**src/rtl/xbar_pkg.sv**
```systemverilog
// Shared types and helpers for the crossbar arbiters.
// Command encoding, arbiter FSM states and the slave-select width function.
package xbar_pkg;

    localparam logic CMD_READ  = 1'b0;
    localparam logic CMD_WRITE = 1'b1;

    typedef enum logic [1:0] {
        IDLE,
        REQ,
        RESP
    } arb_state_t;

    function automatic int sel_width(input int n);
        return (n > 1) ? $clog2(n) : 1;
    endfunction

endpackage

```
**src/rtl/rr_pick.sv**
```systemverilog
// Round-robin picker: first set elig bit scanning ptr, ptr+1, ... mod N.
// Latency: purely combinational.
// Backpressure: none; callers decide when to consume the pick.
module rr_pick
    import xbar_pkg::*;
#(
    parameter  int N = 4,
    localparam int W = sel_width(N)
) (
    input  logic [N-1:0] elig,
    input  logic [W-1:0] ptr,
    output logic         valid,
    output logic [W-1:0] idx
);

    logic [W-1:0] cand;

    // N is a power of two, so W-bit wraparound gives the modulo for free.
    always_comb begin
        valid = 1'b0;
        idx   = ptr;
        cand  = ptr;
        for (int k = 0; k < N; k++) begin
            cand = ptr + W'(k);
            if (!valid && elig[cand]) begin
                valid = 1'b1;
                idx   = cand;
            end
        end
    end

endmodule

```
**src/rtl/xbar_slave_arbiter.sv**
```systemverilog
// Per-slave-port round-robin arbiter: steers one master onto the slave, returns ack/resp/rdata.
// Latency: one registered arbitration cycle from m_req to s_req; ack/resp paths are combinational.
// Backpressure: grant held until the slave responds; others wait with req asserted.
module xbar_slave_arbiter
    import xbar_pkg::*;
#(
    parameter  int N        = 4,
    parameter  int SLAVE_ID = 0,
    localparam int SW       = sel_width(N)
) (
    input  logic              clk,
    input  logic              rst_n,
    input  logic [N-1:0]      m_req,
    input  logic [N-1:0]      m_cmd,
    input  logic [31:0]       m_addr  [N],
    input  logic [31:0]       m_wdata [N],
    output logic [N-1:0]      m_ack,
    output logic [N-1:0]      m_resp,
    output logic [31:0]       m_rdata,
    output logic              s_req,
    output logic              s_cmd,
    output logic [31-SW:0]    s_addr,
    output logic [31:0]       s_wdata,
    input  logic              s_ack,
    input  logic              s_resp,
    input  logic [31:0]       s_rdata
);

    localparam logic [SW-1:0] SID = SW'(SLAVE_ID);

    arb_state_t    state, state_nxt;
    logic [SW-1:0] g, g_nxt;
    logic [SW-1:0] ptr, ptr_nxt;
    logic [N-1:0]  elig;
    logic          pick_vld;
    logic [SW-1:0] pick_idx;

    always_comb begin
        for (int i = 0; i < N; i++) begin
            elig[i] = m_req[i] && (m_addr[i][31 -: SW] == SID);
        end
    end

    rr_pick #(.N(N)) u_pick (
        .elig  (elig),
        .ptr   (ptr),
        .valid (pick_vld),
        .idx   (pick_idx)
    );

    always_ff @(posedge clk) begin
        if (!rst_n) begin
            state <= IDLE;
            g     <= '0;
            ptr   <= '0;
        end else begin
            state <= state_nxt;
            g     <= g_nxt;
            ptr   <= ptr_nxt;
        end
    end

    always_comb begin
        state_nxt = state;
        g_nxt     = g;
        ptr_nxt   = ptr;
        s_req     = 1'b0;
        s_cmd     = CMD_READ;
        s_addr    = '0;
        s_wdata   = '0;
        m_ack     = '0;
        m_resp    = '0;
        m_rdata   = '0;
        case (state)
            IDLE: begin
                if (pick_vld) begin
                    g_nxt     = pick_idx;
                    state_nxt = REQ;
                end
            end
            REQ: begin
                m_rdata = s_rdata;
                // A master withdrawing before ack forfeits the slot without advancing ptr.
                if (m_req[g]) begin
                    s_req     = 1'b1;
                    s_cmd     = m_cmd[g];
                    s_addr    = m_addr[g][31-SW:0];
                    s_wdata   = m_wdata[g];
                    m_ack[g]  = s_ack;
                    m_resp[g] = s_ack && s_resp;
                    if (s_ack) begin
                        if (s_resp) begin
                            state_nxt = IDLE;
                            ptr_nxt   = g + 1'b1;
                        end else begin
                            state_nxt = RESP;
                        end
                    end
                end else begin
                    state_nxt = IDLE;
                end
            end
            RESP: begin
                m_rdata   = s_rdata;
                m_resp[g] = s_resp;
                if (s_resp) begin
                    state_nxt = IDLE;
                    ptr_nxt   = g + 1'b1;
                end
            end
            default: state_nxt = IDLE;
        endcase
    end

endmodule

```
**config.mk**
```make
export PLATFORM = asap7
export DESIGN_NAME = xbar_slave_arbiter
export DESIGN_NICKNAME = d
export VERILOG_FILES = /design/src/rtl/xbar_pkg.sv /design/src/rtl/rr_pick.sv /design/src/rtl/xbar_slave_arbiter.sv
export SDC_FILE = /design/constraint.sdc
export NUM_CORES = 1
export LEC_CHECK = 0
export BUFFER_PORTS_ARGS = -buffer_cell BUFx2_ASAP7_75t_R
export CORE_AREA = 1 1 12.9 13.1
export CORNER = TC
export DETAILED_ROUTE_END_ITERATION = 12
export DIE_AREA = 0 0 13.9 14.1
export GPL_TIMING_DRIVEN = 1
export PLACE_DENSITY = 0.82
export SLEW_MARGIN = 20
export SYNTH_ARGS = -nofsm -noshare
export SYNTH_HDL_FRONTEND = slang
export SYNTH_SLANG_ARGS = --single-unit
```
**constraint.sdc**
```tcl
# times in ps, capacitances in fF
create_clock -name clk -period 350 [get_ports clk]
set_input_delay 70 -clock clk [delete_from_list [all_inputs] [get_ports clk]]
set_output_delay 70 -clock clk [all_outputs]
set_load 0.5 [all_outputs]
```
### Word-level counts from Yosys, hierarchy flattened

Index checks and enable logic that the tools add are counted.

* register bits after elaboration: 6
* bits of input ports: 300
* logic and storage cells: 97

* add/sub/neg operators: 4
* $lt $le $gt $ge: 7
* equal/unequal tests: 7
* multiplexer cells: 50
* bitwise gates (word level): 4
* reductions and logical operators: 22

Operators with widths (count)
* $mux 32: 5
* $bmux 32 s2: 2
* $mux 30: 4
* $mux 2: 11
* $lt 2x3->1 const B: 5
* $mux 1: 15
* $and 4x4->4: 3
* $bmux 1 s2: 6
* $mux 4: 3
* $logic_not 2->1: 5
* $logic_and 1x1->1: 9
* $ne 2x2->1 const B: 4
* $pmux 4 s2: 1
* $pmux 2 s3: 1
* $reduce_and 3->1: 2
* $add 2x1->2 const B: 2
* $add 2x2->2 const B: 2
* $pmux 2 s2: 1
* $ge 3x3->1 const B: 1
* $logic_not 1->1: 3
* $ne 3x3->1 const B: 1
* $not 2->3: 1
* $demux 1 s2: 1
* $eq 2x1->1 const B: 1
* 5 further kinds: 5

### Logic depth before layout (Yosys ltp)

Gate-level depths: netlist (run 1).

* word-level depth: 16
* depth in mapped cells: 8
* mapped depth without buffers: 5

### By module

From an unflattened synthesis (run 1), not the netlist that was laid out.

* cell total of the unflattened synthesis: 549
* area total of the unflattened synthesis: 50.695 µm²

By module, submodules not included
* xbar_slave_arbiter: times used 1, cells an instance 534, area each 49.149 µm², seq. area each 1.750 µm²
* rr_pick: times used 1, cells an instance 15, area each 1.545 µm², seq. area each 0.000 µm²

### Worst setup path after synthesis (run 1)

OpenSTA, ideal clock, no wires.

* kind: register to output
* from: register g[0]
* to: output s_addr[0]
* arrival time: 228.8 ps
* data required time: 280.0 ps
* setup slack: 51.2 ps
* stages on the path, launching flop included: 9
* buffers on the path: 3
* cells stage by stage: DFFHQNx1 > BUFx6f > AND2x2 > AO211x2 > AND3x2 > AND2x4 > BUFx12f > BUFx6f > OA211x2

* longest elaborated chain between the ends: 6

RTL lines
* start: declaration: line xbar_slave_arbiter.sv:32 `logic [SW-1:0] g, g_nxt;`
* start signal: assignment: line xbar_slave_arbiter.sv:58 `g <= g_nxt;`
* $not 2->3 (implied by the code): line xbar_slave_arbiter.sv:87 `s_addr = m_addr[g][31-SW:0];`
* $bmux 32 s2: line xbar_slave_arbiter.sv:87
* $mux 30 (implied by the code) (2 in series): line xbar_slave_arbiter.sv:87
* $mux 30 (*): line xbar_slave_arbiter.sv:84 `if (m_req[g]) begin`
* $mux 30 (*): line xbar_slave_arbiter.sv:74 `case (state)`
* end: declaration: line xbar_slave_arbiter.sv:22 `output logic [31-SW:0] s_addr,`

Every way passes the cells marked *; elsewhere a longest branch is shown, timed or not. The select of a mux whose other input is x is not followed.

### Worst setup path after layout (run 1)

* from: register g[0]
* to: output s_wdata[13]

* longest elaborated chain between the ends: 6

RTL lines
* $not 2->3 (implied by the code): line xbar_slave_arbiter.sv:88 `s_wdata = m_wdata[g];`
* $bmux 32 s2: line xbar_slave_arbiter.sv:88
* $mux 32 (implied by the code) (2 in series): line xbar_slave_arbiter.sv:88
* $mux 32 (*): line xbar_slave_arbiter.sv:84
* $mux 32 (*): line xbar_slave_arbiter.sv:74
* end: declaration: line xbar_slave_arbiter.sv:23 `output logic [31:0] s_wdata,`

Marked as above.

==> flow_summary_export.csv, run 1 <==
group,metric,value,unit
timing,rsz0062_at_grt,"true",
placement,dpl.hpwl,1773,um
timing,finalHoldViolations,0,
global_route,grt_pass1_vias,6266,
placement,numPortBuffers,403,
yosys,ys.warnings.count,1,
yosys,synth_ff_type,"DFFHQNx1",
yosys,syn_inst,542,
clock_tree,hold_buffers,0,
route,viasPerCell,6.765,
cells_and_area,final_util,57.72,%
run_status,status,"complete, but fails checks",
power_and_ir_drop,p_per_area,3412,nW/um^2
min_path,min-delay-path-class,"in2reg",
clock_tree,cts_root_buffer,"BUFx4",
timing,fin_crit_sh,111.4,%
critical_path,timing.critical_path.buf_inv,3,
clock_tree,clk_pin_slew_worst_paths,12,ps
yosys,netlist_area,50.78,sq um
critical_path,crit_arrival,320,ps
clock_tree,clock_latency,46,ps
timing,period_needed,389.9,ps
yosys,synth_fp_nets,842,
cells_and_area,antenna_cells,0,
cells_and_area,drive_gt1_share,79.96,%
critical_path,critical_path.max_stage_delay,75,ps
global_route,grt_pass1_wl,3194,um
timing,finClkSkew,1.091,ps
timing,final-setup-viol-count,65,
die,dieArea,196.0,sq um
route,antenna_left,0,
run,drv_cap,0,
die,die_w,13.90,um
die,io_pins,404,
timing,max_freq,2565,MHz
critical_path,end_kind,"output pin",
clock_tree,cts_sinks,6,
critical_path,worst_setup_path_start_kind,"flop",
route,totalWireLength,2170,um
timing,relSlewSlack,49.96,%
route,drt_iter0_drc,271,
yosys,synthArstFlopShare,0,%
yosys,synth.ff_latch_count,6,
yosys,synth_cell_type_count,29,
critical_path,required,280,ps
die,rows,44,
power_and_ir_drop,leakage,85.70,nW
global_route,grt_max_degree,127,
placement,gp_congestion,0.6655,
route,drc,0,
die,coreArea,140.5,sq um
global_route,track_usage,12.70,%
critical_path,worst-path-max-fanout,126,
yosys,synth.avg_cell_area,0.09369,sq um
timing,fin_ws,-39.92,ps
timing,finalSetupTns,-2273,ps
timing,tightest_slew,160.1,ps
timing,final_max_slew_viol_count,0,
clock_tree,cts_buffers,3,
route,firstDrtPassIters,4,
critical_path,slowest_stage,"DFFHQNx3",
clock_tree,cts_tree,"built",
route,wl_per_cell,2.168,um
die,die_h,14.10,um
cells_and_area,area_growth,59.69,%
power_and_ir_drop,vdd_drop_max,1.248,mV
clock_tree,cts-htree-levels,1,
critical_path,crit_type,"reg2out",
run_status,failed_checks,"setup timing",
yosys,synth_seq_area_share,3.445,%
critical_path,cp_top_family,"compound AO/OA/AOI/OAI gates",
critical_path,path_cells,"INVx4 > BUFx16f > AO21x1 > OR2x2 > OA211x2 > BUFx2",
global_route,overflow,0,
clock_tree,clock_path_buffers,2,
cells_and_area,fin_nets,1214,
route,vias,6772,
die,initial_core_util,36.15,%
==> cell usage in the layout, fill, tap and decap left out, types with 2 or more instances in the layout <==
cell type / instances
BUFx2: 403
AND2x2: 162
AO21x1: 131
OA211x2: 66
OR2x2: 63
INVx1: 15
AND3x1: 13
BUFx3: 9
BUFx6f: 6
NOR2x1: 4
DFFHQNx1: 4
AND4x1: 3
OA21x2: 3
BUFx4: 3
AO211x2: 2
AO32x1: 2
XOR2x2: 2
AOI22x1: 2
OR4x1: 2
OR3x1: 2
BUFx16f: 2
==> synthesized netlist by cell type (2+ instances only) <==
cell | number | share of area [%]
OA21x2 | 3 | 0.60
OR2x2 | 63 | 11
AND3x1 | 13 | 2.2
AO32x1 | 2 | 0.46
BUFx3 | 3 | 0.52
AOI22x1 | 2 | 0.57
AO21x1 | 131 | 23
NOR2x1 | 4 | 0.69
OR4x1 | 2 | 0.40
XOR2x2 | 2 | 0.63
DFFHQNx1 | 6 | 3.4
INVx2 | 2 | 0.23
BUFx6f | 6 | 1.7
AO211x2 | 2 | 0.92
INVx1 | 15 | 1.3
AND4x1 | 3 | 0.60
AND2x2 | 162 | 28
BUFx2 | 44 | 6.3
OR3x1 | 2 | 0.34
OA211x2 | 66 | 15
==> routing by layer <==
metal | vias to the layer above | GRT usage, % | wire length, um
M2 | 3175 | 26.69 | 663
M3 | 729 | 22.51 | 869
M7 | - | 0 | 0
M4 | 252 | 6.151 | 383
M5 | 0 | 7.308 | 253
M1 | 2616 | - | -
M6 | 0 | 0 | 0
==> state kept, by name (all words and copies together) (netlist names) <==
signal	cells
g	2
ptr	2
state	2
==> final timing paths <==
| check | start | end | slack, ps | cells after the start |
|---|---|---|---|---|
| max reg2reg | g[0]$_SDFFE_PN0P_ | ptr[1]$_SDFFE_PN0P_ | 97 | 6 |
| max | g[0]$_SDFFE_PN0P_ | s_wdata[13] | -40 | 6 |
| min reg2reg | state[1]$_SDFFE_PN0P_ | state[0]$_SDFFE_PN0P_ | 73 | 1 |
| min | rst_n | state[1]$_SDFFE_PN0P_ | 53 | 2 |
==> cell type report <==
type                            instances  area, sq um
Fill cell                             837        59.40
Multi-Input combinational cell        465        43.65
Timing Repair Buffer                  421        31.90
Tap cell                               88        2.566
Sequential cell                         6        1.793
Inverter                               17       0.8019
Clock buffer                            4       0.3791
==> report_power, final <==
part | internal [W] | switching, W
clock network | 0.0000180 | 0.00000826
logic | 0.000146 | 0.0000803
registers | 0.0000223 | 0.00000138
total | 0.000187 | 0.0000900
==> what timing repair did <==
item	in CTS	in global routing
cloned	1	0
gates resized for setup	12	5
endpoints found under the setup margin	65	71
setup buffers	1	0
pin swaps	0	2
==> cell families after synthesis <==
family / count (synthesis) / share of synthesized area [%]
simple gates: 254 / 44.16
compound gates: 209 / 41.17
buf+inv: 71 / 10.59
flops: 6 / 3.445
xor+xnor: 2 / 0.6316
==> per-stage QoR <==
stage | cells | hold slack, ps | power (W) | setup WS, ps | instance area, sq um
2_1_floorplan | 542 | 69.76 | 0.0001645 | 51.21 | 50.78
3_5_place_dp | 995 | 73.45 | 0.0002473 | -0.1265 | 79.93
5_1_grt | 1001 | 53.58 | 0.0002889 | -46.68 | 81.09
4_1_cts | 1001 | 51.82 | 0.0002769 | -36.38 | 81.01
6_report | 1001 | 52.58 | 0.0002767 | -39.92 | 81.09
3_3_place_gp | 995 | 73.51 | 0.0002458 | 2.403 | 79.93
(Power assumes the default switching activity.)
==> inputs of run 2 (changes only) <==
--- a/config.mk
+++ b/config.mk
@@ -11,7 +11,7 @@
 export DETAILED_ROUTE_END_ITERATION = 12
 export DIE_AREA = 0 0 13.9 14.1
 export GPL_TIMING_DRIVEN = 1
-export PLACE_DENSITY = 0.82
+export PLACE_DENSITY = 0.79
 export SLEW_MARGIN = 20
 export SYNTH_ARGS = -nofsm -noshare
 export SYNTH_HDL_FRONTEND = slang
==> flow_summary_export.csv, run 2 (synthesis gave the netlist of run 1 again) <==
group,metric,value,unit
run_status,status,"complete, but fails checks",
run_status,failed_checks,"setup timing",
die,io_pins,404,
clock_tree,cts_buffers,3,
cells_and_area,fill_cells,807,
critical_path,crit_type,"reg2out",
cells_and_area,final_cell_mix,"399 x BUFx2, 142 x AND2x2, 131 x AO21x1",
critical_path,timing.critical_path.buf_inv,2,
die,rows,44,
placement,place_inst,992,
route,antenna_left,0,
cells_and_area,area_growth,62.82,%
die,initial_core_util,36.15,%
clock_tree,hold_buffers,0,
critical_path,reg2reg_to,"ptr[0]$_SDFFE_PN0P_",
placement,numPortBuffers,403,
route,wl_m4,422,um
clock_tree,clock_path_buffers,2,
clock_tree,cts_root_buffer,"BUFx4",
route,wl_per_cell,2.210,um
route,viasPerCell,6.780,
critical_path,critical_path.max_stage_delay,88,ps
timing,tightest_slew,157.1,ps
clock_tree,clk_pin_slew_worst_paths,13,ps
critical_path,cp_top_family,"flip-flops",
global_route,track_usage,12.47,%
critical_path,end_kind,"output pin",
cells_and_area,largestRegisters,"g: 2 flops, ptr: 2 flops, state: 2 flops",
critical_path,timing.rr.start,"g[0]$_SDFFE_PN0P_",
die,coreArea,140.5,sq um
critical_path,r2r_setup_slack,74,ps
critical_path,required,280,ps
clock_tree,cts_sinks,6,
global_route,overflow,0,
placement,gp_congestion,0.6367,
route,wl_m2,661,um
die,die_w,13.90,um
timing,finClkSkew,1.650,ps
timing,finalHoldViolations,0,
placement,dpl.hpwl,1763,um
timing,period_needed,420.6,ps
route,firstDrtPassIters,4,
cells_and_area,antenna_cells,0,
global_route,grt_pass1_wl,3157,um
power_and_ir_drop,leakage,88.78,nW
timing,final-setup-viol-count,68,
run,drv_cap,0,
timing,relSlewSlack,50.90,%
critical_path,worst_setup_path_start_kind,"flop",
clock_tree,cts_tree,"built",
placement,dpl_worst_slack,12.57,ps
cells_and_area,mostFrequentLayoutCell,"BUFx2",
critical_path,slowest_stage,"DFFHQNx3",
die,dieArea,196.0,sq um
critical_path,crit_arrival,351,ps
timing,max_freq,2377,MHz
clock_tree,clock_latency,46,ps
critical_path,worst-path-max-fanout,72,
min_path,min_delay_worst_endpoint,"state[1]$_SDFFE_PN0P_",
global_route,grt_pass1_vias,5979,
clock_tree,cts-htree-levels,1,
cells_and_area,instances_no_fill,1000,
global_route,grt_max_degree,130,
timing,final_max_slew_viol_count,0,
timing,fin_crit_sh,120.2,%
min_path,min-delay-path-class,"in2reg",
power_and_ir_drop,vdd_drop_max,1.126,mV
timing,rsz0062_at_grt,"true",
route,drc,0,
cells_and_area,fin_nets,1213,
die,die_h,14.10,um
route,wl_m3,889,um
min_path,whs_path_depth,2,
min_path,hp-start,"rst_n",
critical_path,worstRegToRegCells,7,
cells_and_area,drive_gt1_share,79.93,%
power_and_ir_drop,p_per_area,3437,nW/um^2
timing,finalSetupTns,-3664,ps
route,drt_iter0_drc,196,
route,vias,6780,
route,totalWireLength,2210,um
timing,fin_ws,-70.62,ps
critical_path,path_cells,"BUFx12f > AND2x2 > AO21x1 > OR2x2 > OA211x2 > BUFx2",
-- run 2: stage by stage --
stage / util, % / hold WS (ps) / total power, W / instance area (sq um)
after global placement: 56.87 / 73.59 / 0.0002450 / 79.90
final: 58.85 / 50.64 / 0.0002842 / 82.68
after global routing: 58.85 / 51.52 / 0.0002950 / 82.68
after floorplan: - / 69.76 / 0.0001645 / 50.78
after CTS: 57.23 / 50.01 / 0.0002744 / 80.41
after detailed placement: 56.87 / 74.09 / 0.0002468 / 79.90
-- run 2: layer usage --
metal	global-route usage [%]	share of wire [%]	vias up
M2	25.77	30	3176
M1	-	-	2614
M7	0	0	-
M6	0	0	0
M4	7.689	19	251
M5	6.537	11	0
M3	21.66	40	739
-- run 2: timing repair --
action / 4_1_cts / 5_1_grt
gates cloned: 0 / 1
endpoints found under the setup margin: 67 / 69
setup buffers: 0 / 3
resized for setup: 4 / 31
pin swaps: 0 / 20
-- run 2: how the worst max path moves through the flow --
stage | from | to | slack [ps] | depth (start not counted)
2_1_floorplan | g[0]$_SDFFE_PN0P_ | s_addr[0] | 51 | 8
3_3_place_gp | g[0]$_SDFFE_PN0P_ | s_wdata[17] | 13 | 6
3_5_place_dp | g[0]$_SDFFE_PN0P_ | s_wdata[20] | 13 | 6
4_1_cts | g[0]$_SDFFE_PN0P_ | s_wdata[18] | -34 | 7
5_1_grt | g[0]$_SDFFE_PN0P_ | s_wdata[19] | -72 | 6
6_report | g[0]$_SDFFE_PN0P_ | s_wdata[19] | -71 | 6
-- run 2: power breakdown --
part           total [W]  switching (W)  internal [W]
Clock          0.0000270     0.00000897     0.0000181
Sequential     0.0000238     0.00000159     0.0000222
Combinational   0.000233      0.0000816      0.000152
-- run 2: layout make-up --
type	count	area [sq um]	share of cell area, %
timing repair buffer	420	32.32	39.09
tap	88	2.566	3.104
clock buffer	4	0.3791	0.4585
sequential	6	1.793	2.169
multi-input combinational	465	44.82	54.21
inverter	17	0.8019	0.9698
==> inputs of run 3 (changes only) <==
--- a/config.mk
+++ b/config.mk
@@ -15,4 +15,6 @@
 export SLEW_MARGIN = 20
 export SYNTH_ARGS = -nofsm -noshare
 export SYNTH_HDL_FRONTEND = slang
+export SYNTH_HIERARCHICAL = 1
+export SYNTH_MINIMUM_KEEP_SIZE = 0
 export SYNTH_SLANG_ARGS = --single-unit
==> flow_summary_export.csv, run 3 <==
group,metric,value,unit
critical_path,slowest_stage,"DFFHQNx3",
global_route,grt_pass1_wl,3114,um
timing,tightest_slew,243.7,ps
route,wl_per_cell,2.071,um
power_and_ir_drop,leakage,90.54,nW
timing,period_needed,457.7,ps
clock_tree,cts-htree-levels,1,
timing,fin_ws,-107.7,ps
critical_path,end_kind,"output pin",
clock_tree,clk_pin_slew_worst_paths,13,ps
yosys,syn_inst,549,
die,dieArea,196.0,sq um
critical_path,critical_path.max_stage_delay,71,ps
die,rows,44,
critical_path,worst-path-max-fanout,123,
route,drc,0,
power_and_ir_drop,p_per_area,4376,nW/um^2
yosys,yosysTopAreaCell,"AND2x2",
clock_tree,clock_latency,46,ps
critical_path,crit_type,"reg2out",
route,wl_m4,392,um
die,coreArea,140.5,sq um
yosys,yosysMostFrequentCell,"AND2x2",
route,antenna_left,0,
run_status,failed_checks,"setup timing",
clock_tree,cts_sinks,6,
cells_and_area,drive_gt1_share,80.39,%
clock_tree,cts_root_buffer,"BUFx4",
global_route,track_usage,12.31,%
run_status,status,"complete, but fails checks",
timing,finClkSkew,1.129,ps
run,drv_cap,0,
power_and_ir_drop,vdd_drop_max,1.506,mV
cells_and_area,final_cell_mix,"340 x BUFx2, 156 x AND2x2, 132 x AO21x1",
yosys,synth_fp_nets,849,
die,io_pins,404,
cells_and_area,antenna_cells,0,
timing,finalHoldViolations,0,
cells_and_area,largestRegisters,"g: 2 flops, ptr: 2 flops, state: 2 flops",
route,wl_m3,792,um
die,die_h,14.10,um
global_route,grt_max_degree,124,
route,highest_layer,"M5",
yosys,synth.ff_latch_count,6,
critical_path,path_cells,"BUFx6f > INVx4 > BUFx24 > AO21x1 > OR2x2 > OA211x2 > BUFx2",
timing,max_freq,2185,MHz
cells_and_area,mostFrequentLayoutCell,"BUFx2",
cells_and_area,layout.area.seq,1.793,sq um
power_and_ir_drop,report.power.total,0.0003638,W
global_route,overflow,0,
yosys,synth_ff_type,"DFFHQNx1",
yosys,synth_top_area_share,27.96,%
yosys,synth.avg_cell_area,0.09234,sq um
die,die_w,13.90,um
route,wl_m2,650,um
route,viasPerCell,6.623,
timing,fin_crit_sh,130.8,%
die,initial_core_util,36.08,%
cells_and_area,fill_cells,800,
yosys,synth_cell_type_count,25,
placement,dpl_worst_slack,2.489,ps
placement,numPortBuffers,403,
min_path,min-delay-path-class,"in2reg",
global_route,grt_pass1_vias,6274,
yosys,synthTopCellsByCount,"162 x AND2x2, 132 x AO21x1, 68 x OA211x2, 65 x OR2x2, 52 x BUFx2",
placement,dpl.hpwl,1742,um
critical_path,worst_setup_path_start_kind,"flop",
critical_path,required,280,ps
yosys,synthArstFlopShare,0,%
timing,final-setup-viol-count,71,
cells_and_area,area_growth,64.02,%
yosys,ys.warnings.count,33,
clock_tree,cts_buffers,3,
timing,rsz0062_at_grt,"true",
placement,gp_congestion,0.5989,
yosys,synth_seq_area_share,3.451,%
route,totalWireLength,2094,um
route,firstDrtPassIters,4,
yosys,synth_top_cells_by_area,"AND2x2 28%, AO21x1 23%, OA211x2 16%",
timing,final_max_slew_viol_count,0,
timing,relSlewSlack,23.85,%
cells_and_area,fin_nets,1224,
critical_path,crit_arrival,388,ps
clock_tree,cts_tree,"built",
clock_tree,clock_path_buffers,2,
route,vias,6696,
yosys,netlist_area,50.70,sq um
route,drt_iter0_drc,241,
cells_and_area,multi_input_area,44.16,sq um
[run 3: changes by cell type after synthesis, moves of 2 or more]
cell     before  now
BUFx2        44   52
BUFx6f        6    2
INVx1        15   19
AND4x1        3    6
BUFx3         3    0
OA22x2        0    3
AO211x2       2    0
NOR2x1        4    2
OA211x2      66   68
OA21x2        3    5
OR2x2        63   65
[run 3: final cells by class]
cell class | count | share of cell area (%)
Sequential cell | 6 | 2.157
Timing Repair Buffer | 424 | 39.96
Clock buffer | 4 | 0.4559
Multi-Input combinational cell | 468 | 53.11
Tap cell | 88 | 3.086
Inverter | 21 | 1.227
[run 3: path summary, 6_finish.rpt]
| path | start | end | slack [ps] | cells after the start |
|---|---|---|---|---|
| worst max register to register | g[1]$_SDFFE_PN0P_ | ptr[1]$_SDFFE_PN0P_ | 57 | 8 |
| worst min register to register | ptr[0]$_SDFFE_PN0P_ | ptr[0]$_SDFFE_PN0P_ | 108 | 3 |
| worst max-delay path | g[1]$_SDFFE_PN0P_ | s_addr[25] | -108 | 7 |
| worst min-delay path | rst_n | state[1]$_SDFFE_PN0P_ | 49 | 2 |
[run 3: logic make-up after synthesis]
logic type / share of synthesized area (%)
simple gates: 43.69
compound gates: 41.76
buf+inv: 10.47
xor+xnor: 0.6327
flops: 3.451
[run 3: timing repair]
item / CTS / global route
pin swaps: 1 / 7
endpoints found under the setup margin: 71 / 76
resized for setup: 69 / 6
hold buffers: 0 / 0
gates cloned: 0 / 1
setup buffers: 4 / 0
[run 3: worst max-delay path: cells and delay by family (launching register included)]
| kind | cells | cell delay (ps) |
|---|---|---|
| flops | 1 | 71 |
| compound gates | 2 | 89 |
| buf+inv | 4 | 82 |
| simple gates | 1 | 23 |
[run 3: layer usage]
metal  global-route usage [%]  vias to the layer above
M4                      7.790                      241
M6                          0                        0
M5                      7.865                        0
M7                          0                        -
M2                      25.75                     3121
M1                          -                     2640
M3                      19.92                      694
[run 3: power by group]
group	internal [W]	switching (W)	total (W)
registers	0.0000230	0.00000192	0.0000249
logic	0.000196	0.000116	0.000312
clock network	0.0000181	0.00000924	0.0000273
total	0.000237	0.000127	0.000364
[run 3: through the flow]
stage | hold WS [ps] | setup TNS [ps] | instances | instance area, sq um | util (%)
finish | 48.83 | -5107 | 1011 | 83.15 | 59.18
global route | 48.74 | -3419 | 1011 | 83.15 | 59.18
CTS | 48.14 | -2507 | 1010 | 82.67 | 58.84
detailed placement | 98.87 | 0 | 1002 | 80.63 | 57.39
global placement | 98.69 | 0 | 1002 | 80.63 | 57.39
floorplan | 73.09 | 0 | 549 | 50.69 | -
